[config.mk]
export PLATFORM = asap7
export DESIGN_NAME = seg_scan_mux
export DESIGN_NICKNAME = d
export VERILOG_FILES = /design/src/rtl/seg_scan_mux.sv
export SDC_FILE = /design/constraint.sdc
export NUM_CORES = 1
export LEC_CHECK = 0
export BUFFER_PORTS_ARGS = -buffer_cell BUFx2_ASAP7_75t_R
export CAP_MARGIN = 10
export CORE_UTILIZATION = 52
export CORNER = TC
export DETAILED_ROUTE_END_ITERATION = 7
export GPL_ROUTABILITY_DRIVEN = 0
export PLACE_DENSITY = 0.81
export SYNTH_ARGS = -nofsm -noshare
export SYNTH_HDL_FRONTEND = slang
export SYNTH_SLANG_ARGS = --single-unit
[constraint.sdc]
# times in ps, capacitances in fF
create_clock -name i_clk -period 290 [get_ports i_clk]
set_clock_uncertainty 5 [all_clocks]
set_input_delay 29 -clock i_clk [delete_from_list [all_inputs] [get_ports i_clk]]
set_output_delay 29 -clock i_clk [all_outputs]
set_load 0.5 [all_outputs]
[src/rtl/seg_scan_mux.sv]
`default_nettype none
// ============================================================================
// Module   : seg_scan_mux
// Brief    : Time-multiplexed seven-segment scanner with blanking gap and a
//            registered manual-select mode. Optional duty dimming is enabled
//            by defining SEG_SCAN_MUX_DIM_EN (adds the i_duty port).
// Revision : 1.0 - initial release
// ============================================================================
module seg_scan_mux #(
    parameter int NUM_CH = 4,
    parameter int SEG_W  = 7,
    parameter int DWELL  = 1000,
    parameter int BLANK  = 16,
    parameter int SEL_W  = (NUM_CH > 2) ? $clog2(NUM_CH) : 1
) (
    input  logic                    i_clk,
    input  logic                    i_rst,
    input  logic                    i_en,
    input  logic [NUM_CH*SEG_W-1:0] i_seg_flat,
    input  logic                    i_manual,
    input  logic [SEL_W-1:0]        i_sel,
`ifdef SEG_SCAN_MUX_DIM_EN
    input  logic [3:0]              i_duty,
`endif
    output logic [SEG_W-1:0]        o_seg,
    output logic [NUM_CH-1:0]       o_dig,
    output logic [SEL_W-1:0]        o_sel,
    output logic                    o_frame
);

    localparam int               CNT_W      = (DWELL > 1) ? $clog2(DWELL) : 1;
    localparam logic [CNT_W-1:0] C_CNT_LAST = CNT_W'(DWELL - 1);
    localparam logic [CNT_W-1:0] C_BLANK    = CNT_W'(BLANK);
    localparam logic [SEL_W-1:0] C_SEL_LAST = SEL_W'(NUM_CH - 1);

    logic [CNT_W-1:0]  r_cnt_q,   w_cnt_d;
    logic [SEL_W-1:0]  r_sel_q,   w_sel_d;
    logic              r_pend_q,  w_pend_d;
    logic [SEG_W-1:0]  r_seg_q,   w_seg_d;
    logic [NUM_CH-1:0] r_dig_q,   w_dig_d;
    logic [SEL_W-1:0]  r_osel_q,  w_osel_d;
    logic              r_frame_q, w_frame_d;

    logic              w_sel_ok;
    logic [SEL_W-1:0]  w_idx;
    logic [SEG_W-1:0]  w_slice;
    logic [NUM_CH-1:0] w_onehot;
    logic              w_lit;

    assign w_sel_ok = (int'(i_sel) < NUM_CH);
    assign w_idx    = i_manual ? i_sel : r_sel_q;
    assign w_slice  = i_seg_flat[int'(w_idx)*SEG_W +: SEG_W];
    assign w_onehot = NUM_CH'(1) << w_idx;

`ifdef SEG_SCAN_MUX_DIM_EN
    logic [3:0] r_dim_q, w_dim_d;
    logic [3:0] w_phase;

    // Only consulted during SHOW, where cnt >= BLANK, so the difference never wraps.
    assign w_dim_d = r_dim_q + 4'd1;
    assign w_phase = i_manual ? r_dim_q : 4'(r_cnt_q - C_BLANK);
    assign w_lit   = (w_phase < i_duty);

    always_ff @(posedge i_clk) begin
        if (i_rst) begin
            r_dim_q <= '0;
        end else begin
            r_dim_q <= w_dim_d;
        end
    end
`else
    assign w_lit = 1'b1;
`endif

    always_comb begin
        w_cnt_d   = r_cnt_q;
        w_sel_d   = r_sel_q;
        w_pend_d  = r_pend_q;
        w_seg_d   = '0;
        w_dig_d   = '0;
        w_osel_d  = r_sel_q;
        w_frame_d = 1'b0;

        if (i_manual) begin
            // Out-of-range selects park on channel 0 so the auto restart is sane.
            w_cnt_d  = '0;
            w_pend_d = 1'b0;
            w_sel_d  = w_sel_ok ? i_sel : '0;
            w_osel_d = w_sel_d;
            if (i_en && w_sel_ok) begin
                w_seg_d = w_slice;
                w_dig_d = w_lit ? w_onehot : '0;
            end
        end else if (i_en) begin
            if (r_cnt_q >= C_BLANK) begin
                w_seg_d = w_slice;
                w_dig_d = w_lit ? w_onehot : '0;
            end
            if ((r_cnt_q == '0) && (r_sel_q == '0) && r_pend_q) begin
                w_frame_d = 1'b1;
                w_pend_d  = 1'b0;
            end
            if (r_cnt_q == C_CNT_LAST) begin
                w_cnt_d = '0;
                if (r_sel_q == C_SEL_LAST) begin
                    w_sel_d  = '0;
                    w_pend_d = 1'b1;
                end else begin
                    w_sel_d = r_sel_q + 1'b1;
                end
            end else begin
                w_cnt_d = r_cnt_q + 1'b1;
            end
        end
    end

    always_ff @(posedge i_clk) begin
        if (i_rst) begin
            r_cnt_q   <= '0;
            r_sel_q   <= '0;
            r_pend_q  <= 1'b0;
            r_seg_q   <= '0;
            r_dig_q   <= '0;
            r_osel_q  <= '0;
            r_frame_q <= 1'b0;
        end else begin
            r_cnt_q   <= w_cnt_d;
            r_sel_q   <= w_sel_d;
            r_pend_q  <= w_pend_d;
            r_seg_q   <= w_seg_d;
            r_dig_q   <= w_dig_d;
            r_osel_q  <= w_osel_d;
            r_frame_q <= w_frame_d;
        end
    end

    assign o_seg   = r_seg_q;
    assign o_dig   = r_dig_q;
    assign o_sel   = r_osel_q;
    assign o_frame = r_frame_q;

endmodule
`default_nettype wire
[asap7_excerpts/config.mk]
# From asap7/config.mk (excerpt)
# The design's config.mk overrides what is set with ?=.
export DONT_USE_CELLS          = *x1p*_ASAP7* *xp*_ASAP7*
export DONT_USE_CELLS          += SDF* ICG*
export IO_PLACER_H             ?= M4
export IO_PLACER_V             ?= M5
export PLACE_DENSITY ?= 0.60
export MIN_ROUTING_LAYER       ?= M2
export MIN_CLK_ROUTING_LAYER   ?= M4
export MAX_ROUTING_LAYER       ?= M7
[asap7_excerpts/tech.lef]
# From asap7/lef/asap7_tech_1x_201209.lef (excerpt)
LAYER M2
  TYPE ROUTING ;
  DIRECTION HORIZONTAL ;
  WIDTH 0.018 ;
  PITCH 0.045 0.036 ;
END M2
LAYER M3
  TYPE ROUTING ;
  DIRECTION VERTICAL ;
  PITCH 0.036 ;
  WIDTH 0.018 ;
END M3
LAYER M4
  TYPE ROUTING ;
  DIRECTION HORIZONTAL ;
  PITCH 0.048 ;
  WIDTH 0.024 ;
END M4
LAYER M5
  TYPE ROUTING ;
  DIRECTION VERTICAL ;
  PITCH 0.048 ;
  WIDTH 0.024 ;
END M5
LAYER M6
  TYPE ROUTING ;
  DIRECTION HORIZONTAL ;
  PITCH 0.064 ;
  WIDTH 0.032 ;
END M6
LAYER M7
  TYPE ROUTING ;
  DIRECTION VERTICAL ;
  PITCH 0.064 ;
  WIDTH 0.032 ;
  TYPE ROUTING ;
  DIRECTION VERTICAL ;
END M7
# From asap7/lef/asap7sc7p5t_28_R_1x_220121a.lef (excerpt)
SITE asap7sc7p5t
  CLASS CORE ;
  SIZE 0.054 BY 0.270 ;
END asap7sc7p5t
[asap7_excerpts/setRC.tcl]
# From asap7/setRC.tcl (excerpt)
# Resistance in kohm and capacitance in fF, per um of wire. Final timing uses extracted values instead.
set_layer_rc -layer M2 -resistance 4.62311E-02 -capacitance 1.84542E-01
set_layer_rc -layer M3 -resistance 3.63251E-02 -capacitance 1.53955E-01
set_layer_rc -layer M4 -resistance 2.03083E-02 -capacitance 1.89434E-01
set_layer_rc -layer M5 -resistance 1.93005E-02 -capacitance 1.71593E-01
set_layer_rc -layer M6 -resistance 1.18619E-02 -capacitance 1.76146E-01
set_layer_rc -layer M7 -resistance 1.25311E-02 -capacitance 1.47030E-01
set_wire_rc -signal -resistance 3.23151E-02 -capacitance 1.73323E-01
set_wire_rc -clock -resistance 5.13971E-02 -capacitance 1.44549E-01
[asap7_excerpts/cells.lib]
/* Excerpt of the cell library that the flow read, with its values unchanged. Cells: for some kinds
   of gate, the type with the most instances after synthesis (run 1). It also covers part of the
   worst setup path after synthesis (run 1). Delay tables are given for some arcs of that path. The
   other tables are samples, cut to their first index points. All files have the units and
   conditions of the first. Other cells, attributes and tables are omitted. */
/* asap7/lib/NLDM/asap7sc7p5t_INVBUF_RVT_TT_nldm_220122.lib.gz */
library (asap7sc7p5t_INVBUF_RVT_TT_nldm_211120) {
  delay_model : table_lookup;
  capacitive_load_unit (1,ff);
  leakage_power_unit : "1pW";
  time_unit : "1ps";
  voltage_unit : "1V";
  nom_temperature : 25;
  nom_voltage : 0.7;
  operating_conditions (PVT_0P7V_25C) {
    process : 1;
    temperature : 25;
    voltage : 0.7;
  }
  cell (INVx1_ASAP7_75t_R) {
    area : 0.04374;
    leakage_power () {
      value : 51.1588;
    }
    pin (Y) {
      direction : output;
      function : "!A";
    }
    pin (A) {
      direction : input;
      capacitance : 0.619928;
    }
  }
}
/* asap7/lib/NLDM/asap7sc7p5t_SEQ_RVT_TT_nldm_220123.lib */
library (asap7sc7p5t_SEQ_RVT_TT_nldm_220123) {
  lu_table_template (delay_template_7x7) {
    variable_1 : input_net_transition;
    variable_2 : total_output_net_capacitance;
  }
  power_lut_template (passive_power_template_7x1) {
    variable_1 : input_transition_time;
  }
  cell (DFFHQNx1_ASAP7_75t_R) {
    area : 0.2916;
    leakage_power () {
      value : 229.737;
    }
    pin (QN) {
      direction : output;
      function : "IQN";
      timing () {
        related_pin : "CLK";
        timing_sense : non_unate;
        timing_type : rising_edge;
        cell_fall (delay_template_7x7) {
          index_1 ("5, 10, 20, 40, 80, 160, 320");
          index_2 ("0.72, 1.44, 2.88, 5.76, 11.52, 23.04, 46.08");
          values ( \
            "45.3965, 50.6291, 58.9449, 71.3712, 92.0028, 130.155, 205.035", \
            "47.1353, 52.3665, 60.6831, 73.1098, 93.7363, 131.906, 206.78", \
            "50.4067, 55.6394, 63.9543, 76.3841, 97.0178, 135.181, 210.049", \
            "56.0443, 61.2689, 69.5821, 82.014, 102.663, 140.816, 215.688", \
            "63.7522, 69.0054, 77.3232, 89.7627, 110.403, 148.556, 223.446", \
            "74.2208, 79.4393, 87.7537, 100.194, 120.85, 159.017, 233.905", \
            "88.24, 93.4425, 101.744, 114.199, 134.848, 173.039, 247.907" \
          );
        }
      }
    }
    pin (CLK) {
      direction : input;
      capacitance : 0.474736;
      internal_power () {
        when : "(!D * !QN)";
        fall_power (passive_power_template_7x1) {
          index_1 ("5, 10");
          values ( \
            "0.573837, 0.570405" \
          );
        }
      }
    }
    pin (D) {
      direction : input;
      capacitance : 0.558822;
    }
    ff (IQN,IQNN) {
      clocked_on : "CLK";
      next_state : "!D";
    }
  }
}
/* asap7/lib/NLDM/asap7sc7p5t_SIMPLE_RVT_TT_nldm_211120.lib.gz */
library (asap7sc7p5t_SIMPLE_RVT_TT_nldm_211120) {
  lu_table_template (delay_template_7x7_x1) {
    variable_1 : input_net_transition;
    variable_2 : total_output_net_capacitance;
  }
  cell (AND2x2_ASAP7_75t_R) {
    area : 0.08748;
    pin (Y) {
      direction : output;
      function : "(A * B)";
      timing () {
        related_pin : "B";
        timing_sense : positive_unate;
        timing_type : combinational;
        cell_rise (delay_template_7x7_x1) {
          index_1 ("5, 10, 20, 40, 80, 160, 320");
          index_2 ("1.44, 2.88, 5.76, 11.52, 23.04, 46.08, 92.16");
          values ( \
            "19.3874, 22.9997, 29.2926, 41.028, 63.9819, 109.645, 200.823", \
            "21.042, 24.6474, 30.9179, 42.684, 65.5665, 111.298, 202.421", \
            "24.0901, 27.6689, 33.958, 45.7099, 68.6626, 114.338, 205.529", \
            "29.1856, 32.8519, 39.2134, 50.9233, 73.883, 119.549, 210.757", \
            "35.9253, 39.6315, 46.0417, 57.8838, 80.9535, 126.654, 217.862", \
            "44.7857, 48.6958, 55.1477, 66.9493, 90.0904, 136.087, 227.247", \
            "55.5272, 59.9823, 66.7524, 78.5316, 101.355, 147.208, 238.648" \
          );
        }
      }
    }
    pin (A) {
      direction : input;
      capacitance : 0.483326;
    }
    pin (B) {
      direction : input;
      capacitance : 0.526322;
    }
  }
  cell (AND3x1_ASAP7_75t_R) {
    area : 0.08748;
    leakage_power () {
      value : 100.76;
    }
    pin (Y) {
      direction : output;
      function : "(A * B * C)";
    }
    pin (A) {
      direction : input;
      capacitance : 0.589755;
    }
    pin (B) {
      direction : input;
      capacitance : 0.553015;
    }
    pin (C) {
      direction : input;
      capacitance : 0.55229;
    }
  }
  cell (OR4x1_ASAP7_75t_R) {
    area : 0.10206;
    pin (Y) {
      direction : output;
      function : "(A) + (B) + (C) + (D)";
      timing () {
        related_pin : "D";
        timing_sense : positive_unate;
        timing_type : combinational;
        cell_fall (delay_template_7x7_x1) {
          index_1 ("5, 10, 20, 40, 80, 160, 320");
          index_2 ("0.72, 1.44, 2.88, 5.76, 11.52, 23.04, 46.08");
          values ( \
            "36.674, 40.7448, 47.3437, 58.3922, 78.1093, 115.792, 190.54", \
            "37.6846, 41.7428, 48.3407, 59.393, 79.099, 116.809, 191.546", \
            "39.549, 43.6281, 50.2253, 61.2706, 80.98, 118.685, 193.412", \
            "42.9612, 47.0284, 53.5922, 64.6341, 84.3385, 122.039, 196.768", \
            "47.8582, 52.0525, 58.8766, 70.0989, 89.9795, 127.712, 202.461", \
            "54.7942, 59.236, 66.3184, 77.8726, 98.0583, 136.125, 210.858", \
            "65.7483, 70.5089, 78.165, 90.1969, 110.737, 148.931, 224.166" \
          );
        }
      }
    }
    pin (A) {
      direction : input;
      capacitance : 0.596175;
    }
    pin (B) {
      direction : input;
      capacitance : 0.551855;
    }
    pin (C) {
      direction : input;
      capacitance : 0.547777;
    }
    pin (D) {
      direction : input;
      capacitance : 0.567232;
    }
  }
}
[Yosys cells after proc, flatten, opt, wreduce, memory -nomap -nowiden]
Cells that the tools add are included.
Storage, ports and cells
  bits of input ports: 34
  logic and storage cells: 43
  flip-flop bits (word level): 27
Cells by class
  order comparisons: 1
  reductions and logical operators: 9
  mux-type cells: 18
  bitwise gates (word level): 1
  shift-type cells: 2
  $mul: 1
  eq/ne operators: 2
  $add $sub $neg: 2
Operator list (number)
  7-bit 2-to-1 mux: 4
  28-bit by 6-bit variable part select with 7-bit output: 1
  4-bit 2-to-1 mux: 4
  10-bit by 1-bit adder with 10-bit output, second input constant: 1
  10-bit == test, second input constant: 1
  10-bit by 5-bit >= comparator with 1-bit output, second input constant: 1
  10-bit logical NOT: 1
  10-bit 2-to-1 mux: 1
  2-bit 2-to-1 mux: 5
  2-bit by 3-bit multiplier with 5-bit output, second input constant: 1
  1-bit 2-to-1 mux: 4
  2-bit nonzero test: 2
  1-bit by 2-bit << shifter with 4-bit output, first input constant: 1
  3-bit OR reduction: 1
  2-bit by 1-bit adder with 2-bit output, second input constant: 1
  2-bit == test, second input constant: 1
  1-bit logical AND: 2
  2-bit logical NOT: 1
  2-bit AND reduction: 1
  2-bit OR reduction: 1
  1-bit NOT: 1

[Depth between registers and ports, before layout]
Gate-level depths: netlist (run 1).
  word-level depth: 6
  gate-level depth with buffers: 7

[Least setup slack after synthesis (run 1)]
Ideal clock, no wire load.
  path type: register to register
  from: register r_cnt_q[5]
  to: register r_cnt_q[7]
  data arrival time: 222.1 ps
  path buffers: 0
  stages on the path, launching flop included: 5
  clock period less this slack: 244.0 ps
  data required time: 268.2 ps
  slack: 46.0 ps
  cell sequence: DFFHQNx1 OR4x1 OR5x2 XOR2x2 AND2x2
Between the ends
  cells in the longest elaborated chain, start to end: 2
Ends and longest elaborated chain
  start, declared: line 36  | logic [CNT_W-1:0] r_cnt_q, w_cnt_d;
  start signal, assigned: line 127  | r_cnt_q <= w_cnt_d;
  10-bit by 1-bit adder with 10-bit output or 10-bit == test (tied branches): line 112, 103
  10-bit 2-to-1 mux (*): line 103  | if (r_cnt_q == C_CNT_LAST) begin
Mark *: on every way between the ends. The rest lies on a longest branch, timed or not.
A chain may end at the register's enable or synchronous reset.

[Worst setup path in the final report (run 1)]
  from: register r_cnt_q[7]
  to: register r_seg_q[4] (netlist: o_seg[4])
Between the ends
  cells in the longest elaborated chain, start to end: 4
Ends and longest elaborated chain
  10-bit by 5-bit >= comparator with 1-bit output: line 95  | if (r_cnt_q >= C_BLANK) begin
  7-bit 2-to-1 mux: line 95
  7-bit 2-to-1 mux: line 94  | end else if (i_en) begin
  7-bit 2-to-1 mux: line 84  | if (i_manual) begin
  end signal, assigned: line 130  | r_seg_q <= w_seg_d;
  end, declared: line 39  | logic [SEG_W-1:0] r_seg_q, w_seg_d;
Every way passes these cells.

[Cells and area after synthesis (run 1), for the excerpt's cell types]
Instances and area
  DFFHQNx1: number 27, area of all instances 7.873 sq um
  AND3x1: number 25, area of all instances 2.187 sq um
  INVx1: number 25, area of all instances 1.094 sq um
  AND2x2: number 7, area of all instances 0.612 sq um
  OR4x1: number 4, area of all instances 0.408 sq um
  types not in the excerpt (19): number 80, area of all instances 8.325 sq um
  total: number 168, area of all instances 20.499 sq um

[Cell delays on the worst setup path before layout (run 1)]
Ideal clock, no wire load.
Start of the path
  path type: register to register
  clock arrival at the launching flip-flop: 0.0 ps
Arc by arc
  DFFHQNx1: pins CLK -> QN, transitions rise -> fall, slew at the input 0.0 ps, fanout 5, output load 3.06 fF, cell delay 58.0 ps
  OR4x1: pins D -> Y, transitions fall -> fall, slew at the input 36.1 ps, fanout 1, output load 0.51 fF, cell delay 41.1 ps
  OR5x2: pins E -> Y, transitions fall -> fall, slew at the input 12.7 ps, fanout 5, output load 4.14 fF, cell delay 66.1 ps
  XOR2x2: pins B -> Y, transitions fall -> rise, slew at the input 30.3 ps, fanout 1, output load 0.53 fF, cell delay 38.3 ps
  AND2x2: pins B -> Y, transitions rise -> rise, slew at the input 9.3 ps, fanout 1, output load 0.56 fF, cell delay 18.6 ps
At the end point
  data arrival time: 222.1 ps
  data required time: 268.2 ps
  slack: 46.0 ps

==> results of run 1 <==
[power by group through the flow]
stage / logic [mW] / registers (mW) / clock network [mW]
2_1_floorplan: 0.0250 / 0.119 / 0
3_5_place_dp: 0.0373 / 0.119 / 0
6_report: 0.0379 / 0.114 / 0.0450
4_1_cts: 0.0378 / 0.114 / 0.0456
3_3_place_gp: 0.0366 / 0.119 / 0
5_1_grt: 0.0398 / 0.114 / 0.0481
[stage by stage]
step                worst slack (ps)  instances  instance area, um^2  total power [mW]  hold slack, ps
finish                          15.3        263                 25.4             0.197            11.9
global route                    7.00        263                 25.4             0.202            10.2
CTS                             16.9        263                 25.4             0.197            10.5
detailed placement              23.3        256                 24.9             0.156            47.9
global placement                29.1        256                 24.9             0.156            47.2
floorplan                       46.0        168                 20.5             0.144            19.7
[area by class of cell]
class	count	area (um^2)	area share
sequential	27	7.87	0.310
multi-input combinational	110	10.9	0.431
clock buffer	4	0.292	0.0115
inverter	25	1.09	0.0431
tap	44	1.28	0.0505
timing repair buffer	53	3.91	0.154
[Yosys cell counts]
cell type / instances
DFFHQNx1: 27
AND3x1: 25
INVx1: 25
OA21x2: 12
AO21x1: 10
OR3x1: 10
OA211x2: 9
AND2x2: 7
NAND2x1: 5
NOR2x1: 5
AND4x1: 4
OR2x2: 4
OR4x1: 4
BUFx2: 3
OR5x1: 3
XOR2x2: 3
AO221x1: 2
AOI211x1: 2
BUFx6f: 2
OAI21x1: 2
AND4x2: 1
AND5x1: 1
BUFx3: 1
OR5x2: 1
[state kept, by name (all words and copies together) (netlist names)]
signal	cells
o_frame	1
r_sel_q	2
o_sel	2
r_cnt_q	10
r_pend_q	1
o_dig	4
o_seg	7
[tightest hold or removal path, stage by stage]
cell	delay, ps
BUFx2	26
AOI211x1	15
BUFx2	18
[cell families after synthesis]
| group | share of synthesized area |
|---|---|
| AND/OR/NAND/NOR | 0.314 |
| buffers and inverters | 0.0825 |
| flip-flops | 0.384 |
| XOR/XNOR | 0.0235 |
| AO/OA/AOI/OAI | 0.196 |
[layer usage]
layer,global-route usage,part of all wire,vias up
M1,-,-,694
M2,0.173,0.36,871
M3,0.146,0.45,124
M4,0.0264,0.11,29
M5,0.0457,0.071,0
M6,0,0,0
M7,0,0,-
[timing repair]
| action | 4_1_cts | 5_1_grt |
|---|---|---|
| endpoints found under the setup margin | 0 | 0 |
| hold buffers | 3 | 0 |
| setup buffers | 0 | 0 |
| resized for setup | 0 | 0 |
| hold endpoints to repair | 2 | 0 |
[final timing paths]
check / endpoint / depth (start not counted) / slack (ps)
setup / recovery: o_seg[4]$_SDFF_PP0_ / 4 / 15
hold / removal: r_pend_q$_SDFFE_PP0P_ / 3 / 12
setup reg to reg: o_seg[4]$_SDFF_PP0_ / 4 / 15
hold reg to reg: r_cnt_q[9]$_SDFFE_PP0P_ / 2 / 66
==> qor.txt, run 1 <==
worst hold-check path type: primary input to flop
Clock Power Share: 0.229
sequential fraction of the synthesis area: 0.384
net switching power figure: 0.0493 mW
slowest stage cell, crit path: DFFHQNx1
# setup viols final: 0
warnings from Yosys: 1
most frequent cells in the layout: 54 x BUFx2, 27 x DFFHQNx1, 25 x INVx1, 25 x AND3x1, 12 x OA21x2
top area cells in the synthesized netlist: DFFHQNx1 38%, AND3x1 11%, OA21x2 6.0%
Setup CP Type: flop to flop
die width: 8.28 um
cell taking the most area after synthesis: DFFHQNx1
Switching Fraction: 0.250
static leakage: 22.4 nW
Mapped Area: 20.5 um^2
core area: 36.9 um^2
DR WL M4: 47 um
Internal: 0.148 mW
Nets: 254
FMAX: 3.64 GHz
worst path buffer plus inverter count: 0
area delta synth->final: 23.8%
outcome: finished clean
power per cell area: 7760 nW/um^2
post-synth cell types: 24
Worst Setup Start Kind: flop
Clk pin slew, worst setup/hold paths: 43 ps
syn avg cell area: 0.122 um^2
DR iter-0 viols: 36
Rows: 22
die area: 68.5 um^2
commonest non-fill, non-tap cell in the layout: BUFx2
Final Util: 0.688
Clk Latency, worst-skew pair: 51 ps
wl on M2: 146 um
Setup TNS: 0 ps
Slew @ Worst Pin: 114 ps
MaxCap Viol Count: 0
clock buffer depth: 2
Slew Limit Fails: 0
total clock sinks: 27
hold path start: i_manual
die height: 8.28 um
Worst Setup SP: r_cnt_q[7]$_SDFFE_PP0P_
Flop pwr share: 0.579
CP Capture Type: flop
final hold viol count: 0
vias in the first global route: 1,665
worst-path cell chain: AND4x2, AND3x1, AOI211x1, OA211x2
Routed M3 length: 186 um
share of cells above drive strength 1: 0.429
Total GRT Usage: 0.0796
CP Max Fanout: 11
CTS root buf: BUFx2
Via Count: 1,718
post-route ant nets: 0
CTS buffer count: 3
Logic pwr share: 0.192
global-route wire length before repair: 701 um
Synth top area share: 0.384
syn_nets: 202
CTS tree: done
Post-Synthesis Cells: 168
starting density of the core: 0.556
Largest stage delay, worst path: 75 ps
H-tree depth: 1
GR Overflow Total: 0
Final period util: 0.947
DRC: 0
drt total wl: 409 um
diode count: 0
Vias/cell: 6.53
PortBufs: 47
RSZ-0062 raised after global routing: no
largest net degree at the start of global routing: 17
arrival time at the worst endpoint: 319 ps
Crit path max-delay family: compound AO/OA/AOI/OAI gates
I/O pin count: 48
maximum VDD drop: 2.89 mV
R2R Path Start: r_cnt_q[7]$_SDFFE_PP0P_
DPL Wire Length: 327 um
Final min period: 275 ps
Max transition margin: 0.644
filler cell count: 222
Critical Path RT: 334 ps
DR pass1 iterations: 2
synthesis-stage register bit count: 27
Wirelength per Cell: 1.56 um
Power figures use the tool's default switching activity.
==> inputs of run 2 (changes only) <==
CORE_UTILIZATION = 45   (was 52)
PLACE_DENSITY = 0.72   (was 0.81)
==> qor.txt, run 2 (same netlist as run 1, synthesis figures left out) <==
Internal: 0.148 mW (about the same)
Largest register FFs: 10 (unchanged)
Largest stage delay, worst path: 75 ps (about the same)
Nets: 253 (-0.39%)
core area: 43.4 um^2 (+18%)
Final Non-Filler Cells: 266 (+1.1%)
Total GRT Usage: 0.0659 (-0.0137)
Via Count: 1,668 (-2.9%)
DPL Wire Length: 327 um (about the same)
Clk pin slew, worst setup/hold paths: 44 ps (about the same)
Wirelength per Cell: 1.55 um (-0.64%)
worst-path cell chain: AND4x2, AND3x1, AOI211x1, OA211x2
arrival time at the worst endpoint: 316 ps (-3 ps)
Critical Path RT: 335 ps (about the same)
Clock Power Share: 0.229 (about the same)
PortBufs: 47 (unchanged)
FMAX: 3.68 GHz (+1.1%)
share of cells above drive strength 1: 0.427 (-0.00262)
Routed M3 length: 185 um (-0.54%)
MaxCap Viol Count: 0 (unchanged)
Final min period: 272 ps (-3.03 ps)
DR WL M4: 34 um (-28%)
starting density of the core: 0.472 (-0.0833)
maximum VDD drop: 1.84 mV (-37%)
drt total wl: 411 um (+0.49%)
Max transition margin: 0.660 (+0.0156)
slowest stage cell, crit path: DFFHQNx1
global-route wire length before repair: 664 um (-5.3%)
Final period util: 0.937 (-0.0104)
die area: 76.5 um^2 (+12%)
total clock sinks: 27 (unchanged)
clock buffer depth: 2 (unchanged)
CP Capture Type: flop
RSZ-0062 raised after global routing: no
Crit path max-delay family: compound AO/OA/AOI/OAI gates
final hold viol count: 0 (unchanged)
area delta synth->final: 24.0%
Placed Cells: 260 (+1.6%)
Clk Latency, worst-skew pair: 51 ps (about the same)
worst setup margin: 18.4 ps (+3.03 ps)
Slew Limit Fails: 0 (unchanged)
GR Overflow Total: 0 (unchanged)
# setup viols final: 0 (unchanged)
worst path buffer plus inverter count: 0 (unchanged)
Slew @ Worst Pin: 109 ps (-5.00 ps)
power per cell area: 7750 nW/um^2 (about the same)
CTS buffer count: 3 (unchanged)
net switching power figure: 0.0495 mW (+0.38%)
Worst Setup Start Kind: flop
vias in the first global route: 1,583 (-4.9%)
H-tree depth: 1 (unchanged)
Largest Register: r_cnt_q
Switching Fraction: 0.251 (+0.000743)
CTS tree: done
diode count: 0 (unchanged)
die height: 8.75 um (+5.7%)
static leakage: 22.2 nW (-0.82%)
Flop pwr share: 0.580 (about the same)
largest net degree at the start of global routing: 16 (-1)
post-CTS sizing: 0 (unchanged)
Final Cell Area: 25.4 um^2 (+0.17%)
Rows: 24 (+9.1%)
most frequent cells in the layout: 53 x BUFx2, 27 x DFFHQNx1, 25 x INVx1, 25 x AND3x1, 12 x OA21x2
Setup TNS: 0 ps (unchanged)
commonest non-fill, non-tap cell in the layout: BUFx2
worst hold-check path type: primary input to flop
Logic pwr share: 0.191 (about the same)
CTS root buf: BUFx2
die width: 8.75 um (+5.7%)
wl on M2: 158 um (+8.2%)
CP Max Fanout: 11 (unchanged)
DR pass1 iterations: 3 (+1)
Setup Buffers After CTS: 0 (unchanged)
Place WS: 26.5 ps (+3.25 ps)
Final Util: 0.586 (-0.102)
DRC: 0 (unchanged)
outcome: finished clean
I/O pin count: 48 (unchanged)
post-route ant nets: 0 (unchanged)
DP Area: 25.0 um^2 (+0.47%)
Setup CP Type: flop to flop
DR iter-0 viols: 47 (+31%)
Vias/cell: 6.27 (-4.0%)
Top Metal Used: M5
run 2: routing by layer:
layer,up-vias,global-route usage
M1,692,-
M5,0,0.0415
M3,102,0.119
M4,31,0.0182
M6,0,0
M7,-,0
M2,843,0.146
run 2: repair_timing:
action                                  CTS  global route
endpoints found under the hold margin     2             0
endpoints found under the setup margin    0             0
hold buffers                              2             0
run 2: worst paths after layout:
check,from,end,slack (ps),depth (start not counted)
worst max-delay path,r_cnt_q[7]$_SDFFE_PP0P_,o_seg[2]$_SDFF_PP0_,18,4
worst min-delay path,i_rst,r_pend_q$_SDFFE_PP0P_,1,3
worst max register to register,r_cnt_q[7]$_SDFFE_PP0P_,o_seg[2]$_SDFF_PP0_,18,4
worst min register to register,r_cnt_q[9]$_SDFFE_PP0P_,r_cnt_q[9]$_SDFFE_PP0P_,67,2
run 2: worst min-delay path: cells and delay by family:
family	cells	cell delay [ps]
compound gates	1	11
buf+inv	2	35
run 2: power by group through the flow:
stage	sequential [mW]	clock, mW	combinational [mW]
2_1_floorplan	0.119	0	0.0250
3_3_place_gp	0.119	0	0.0365
3_5_place_dp	0.119	0	0.0370
4_1_cts	0.114	0.0458	0.0376
5_1_grt	0.114	0.0486	0.0394
6_report	0.114	0.0451	0.0376
run 2: cell type report:
| class | count | area [um^2] |
|---|---|---|
| Sequential cell | 27 | 7.87 |
| Multi-Input combinational cell | 110 | 10.9 |
| Tap cell | 48 | 1.40 |
| Clock buffer | 4 | 0.292 |
| Timing Repair Buffer | 52 | 3.83 |
| Inverter | 25 | 1.09 |
| Fill cell | 246 | 18.0 |
run 2: through the flow:
step           total power, mW  hold slack [ps]
3_3_place_gp             0.156             47.2
2_1_floorplan            0.144             19.7
5_1_grt                  0.202            0.191
6_report                 0.197             1.02
4_1_cts                  0.198            0.150
3_5_place_dp             0.156             47.7
==> inputs of run 3 (changes only) <==
PLACE_DENSITY = 0.74   (was 0.72)
clock period = 235 ps   (was 290 ps; I/O delays follow)
==> qor.txt, run 3 (same netlist as run 1, synthesis figures left out) <==
Slew @ Worst Pin: 75.1 ps (-33.7 ps)
Critical Path RT: 273 ps (-61 ps)
wl on M2: 151 um (-4.4%)
worst reg-to-reg path cell count: 5 (+1)
outcome: complete, but fails checks
number of cells on the critical path: 5 (+1)
CTS root buf: BUFx2
share of cells above drive strength 1: 0.466 (+0.0389)
Largest stage delay, worst path: 66 ps (-8 ps)
most frequent cells in the layout: 54 x BUFx2, 27 x DFFHQNx1, 25 x INVx1
DPL Wire Length: 348 um (+6.6%)
Internal: 0.183 mW (+24%)
# setup viols final: 5 (+5)
Top Metal Used: M5
FMAX: 4.12 GHz (+12%)
Max transition margin: 0.765 (+0.105)
DR iter-0 viols: 33 (-30%)
net switching power figure: 0.0677 mW (+37%)
post-route ant nets: 0 (unchanged)
Largest Register: r_cnt_q
Vias/cell: 6.31 (+0.58%)
die area: 76.5 um^2 (unchanged)
Flop pwr share: 0.562 (-0.018)
Clk pin slew, worst setup/hold paths: 49 ps (+5 ps)
power per cell area: 9350 nW/um^2 (+21%)
R2R Setup Slk: -8 ps (-26 ps)
Worst Setup Start Kind: flop
GR Overflow Total: 0 (unchanged)
Nets: 267 (+5.5%)
reg-to-reg endpoint: r_cnt_q[6]$_SDFFE_PP0P_
Final Non-Filler Cells: 280 (+5.3%)
MaxCap Viol Count: 0 (unchanged)
CP Max Fanout: 3 (-8)
maximum VDD drop: 2.48 mV (+35%)
worst setup margin: -7.75 ps (-26.1 ps)
hold path depth: 3 (unchanged)
Wirelength per Cell: 1.54 um (-0.38%)
die width: 8.75 um (unchanged)
Placed Cells: 268 (+3.1%)
slowest stage cell, crit path: DFFHQNx1
Final Util: 0.618 (+0.0316)
worst hold-check path type: primary input to flop
DP Area: 25.7 um^2 (+3.0%)
DRC: 0 (unchanged)
Final min period: 243 ps (-28.9 ps)
Setup CP Type: flop to flop
static leakage: 25.1 nW (+13%)
PortBufs: 47 (unchanged)
Logic pwr share: 0.195 (+0.004)
commonest non-fill, non-tap cell in the layout: BUFx2
R2R Path Start: r_cnt_q[4]$_SDFFE_PP0P_
Place WS: -20.4 ps (-46.9 ps)
core area: 43.4 um^2 (unchanged)
Total GRT Usage: 0.0711 (+0.00518)
final hold viol count: 0 (unchanged)
largest net degree at the start of global routing: 18 (+2)
CTS buffer count: 3 (unchanged)
global-route wire length before repair: 712 um (+7.2%)
starting density of the core: 0.472 (unchanged)
hold path start: i_en
I/O pin count: 48 (unchanged)
Clock Power Share: 0.243 (+0.014)
CTS tree: done
arrival time at the worst endpoint: 281 ps (-35 ps)
Clk Latency, worst-skew pair: 53 ps (+2 ps)
Via Count: 1,766 (+5.9%)
clock buffer depth: 2 (unchanged)
Final Cell Area: 26.8 um^2 (+5.4%)
Largest register FFs: 10 (unchanged)
diode count: 0 (unchanged)
failing checks: negative setup slack
DR WL M4: 40 um (+18%)
RSZ-0062 raised after global routing: yes
total clock sinks: 27 (unchanged)
H-tree depth: 1 (unchanged)
DR pass1 iterations: 3 (unchanged)
worst path buffer plus inverter count: 1 (+1)
CP Capture Type: flop
Final period util: 1.03 (+0.0963)
Rows: 24 (unchanged)
drt total wl: 431 um (+4.9%)
Crit path max-delay family: simple AND/OR/NAND/NOR gates
area delta synth->final: 30.7%
Slew Limit Fails: 0 (unchanged)
Switching Fraction: 0.270 (+0.0189)
Routed M3 length: 214 um (+16%)
die height: 8.75 um (unchanged)
Hold Path End: r_cnt_q[0]$_SDFFE_PP0P_
vias in the first global route: 1,708 (+7.9%)
worst-path cell chain: BUFx3, OR3x1, OR5x1, XOR2x2, AND2x2
run 3: cell count changes in the layout (fill, tap and decap cells not counted), sizes merged:
| cell | before | now |
|---|---|---|
| BUF | 56 | 69 |
| INV | 25 | 26 |
run 3: area by class of cell:
type                    count  area [um^2]
well taps                  48         1.40
clock inverters             1        0.117
repair buffers             66         5.15
fillers                   264         16.6
inverters                  25         1.09
clock buffers               3        0.219
multi-input cells         110         10.9
flip-flops and latches     27         7.87
run 3: worst max-delay path by stage:
stage                       startpoint                 endpoint
2_1_floorplan  r_cnt_q[5]$_SDFFE_PP0P_  r_cnt_q[7]$_SDFFE_PP0P_
3_3_place_gp   r_cnt_q[8]$_SDFFE_PP0P_      o_seg[5]$_SDFF_PP0_
3_5_place_dp   r_cnt_q[5]$_SDFFE_PP0P_      o_seg[1]$_SDFF_PP0_
4_1_cts        r_cnt_q[4]$_SDFFE_PP0P_  r_cnt_q[6]$_SDFFE_PP0P_
5_1_grt        r_cnt_q[4]$_SDFFE_PP0P_  r_cnt_q[6]$_SDFFE_PP0P_
6_report       r_cnt_q[4]$_SDFFE_PP0P_  r_cnt_q[6]$_SDFFE_PP0P_
run 3: what timing repair did:
| action | 4_1_cts | 5_1_grt |
|---|---|---|
| endpoints found under the setup margin | 15 | 12 |
| setup buffers | 4 | 0 |
| hold endpoints to repair | 3 | 0 |
| hold buffers | 4 | 0 |
| pin swaps | 9 | 3 |
| gates resized for setup | 0 | 1 |
run 3: power by group through the flow:
| stage | sequential [mW] | clock (mW) | combinational, mW |
|---|---|---|---|
| floorplan | 0.147 | 0 | 0.0309 |
| global placement | 0.147 | 0 | 0.0463 |
| detailed placement | 0.147 | 0 | 0.0470 |
| CTS | 0.141 | 0.0616 | 0.0490 |
| global route | 0.141 | 0.0650 | 0.0512 |
| finish | 0.141 | 0.0610 | 0.0489 |
run 3: worst min-delay path: stages:
cell and delay (ps):
BUFx2 15, BUFx2 21, OA21x2 24
run 3: layer usage:
layer / track usage / up-vias
M7: 0 / -
M6: 0 / 0
M5: 0.0359 / 0
M4: 0.0225 / 33
M3: 0.142 / 117
M2: 0.147 / 896
M1: - / 720
run 3: stage by stage:
| stage | total power, mW | TNS [ps] | hold slack (ps) |
|---|---|---|---|
| floorplan | 0.178 | -0.310 | 14.2 |
| global placement | 0.193 | -129 | 41.6 |
| detailed placement | 0.194 | -189 | 42.1 |
| CTS | 0.251 | -20.1 | 2.56 |
| global route | 0.257 | -53.6 | 2.19 |
| finish | 0.251 | -19.4 | 2.51 |
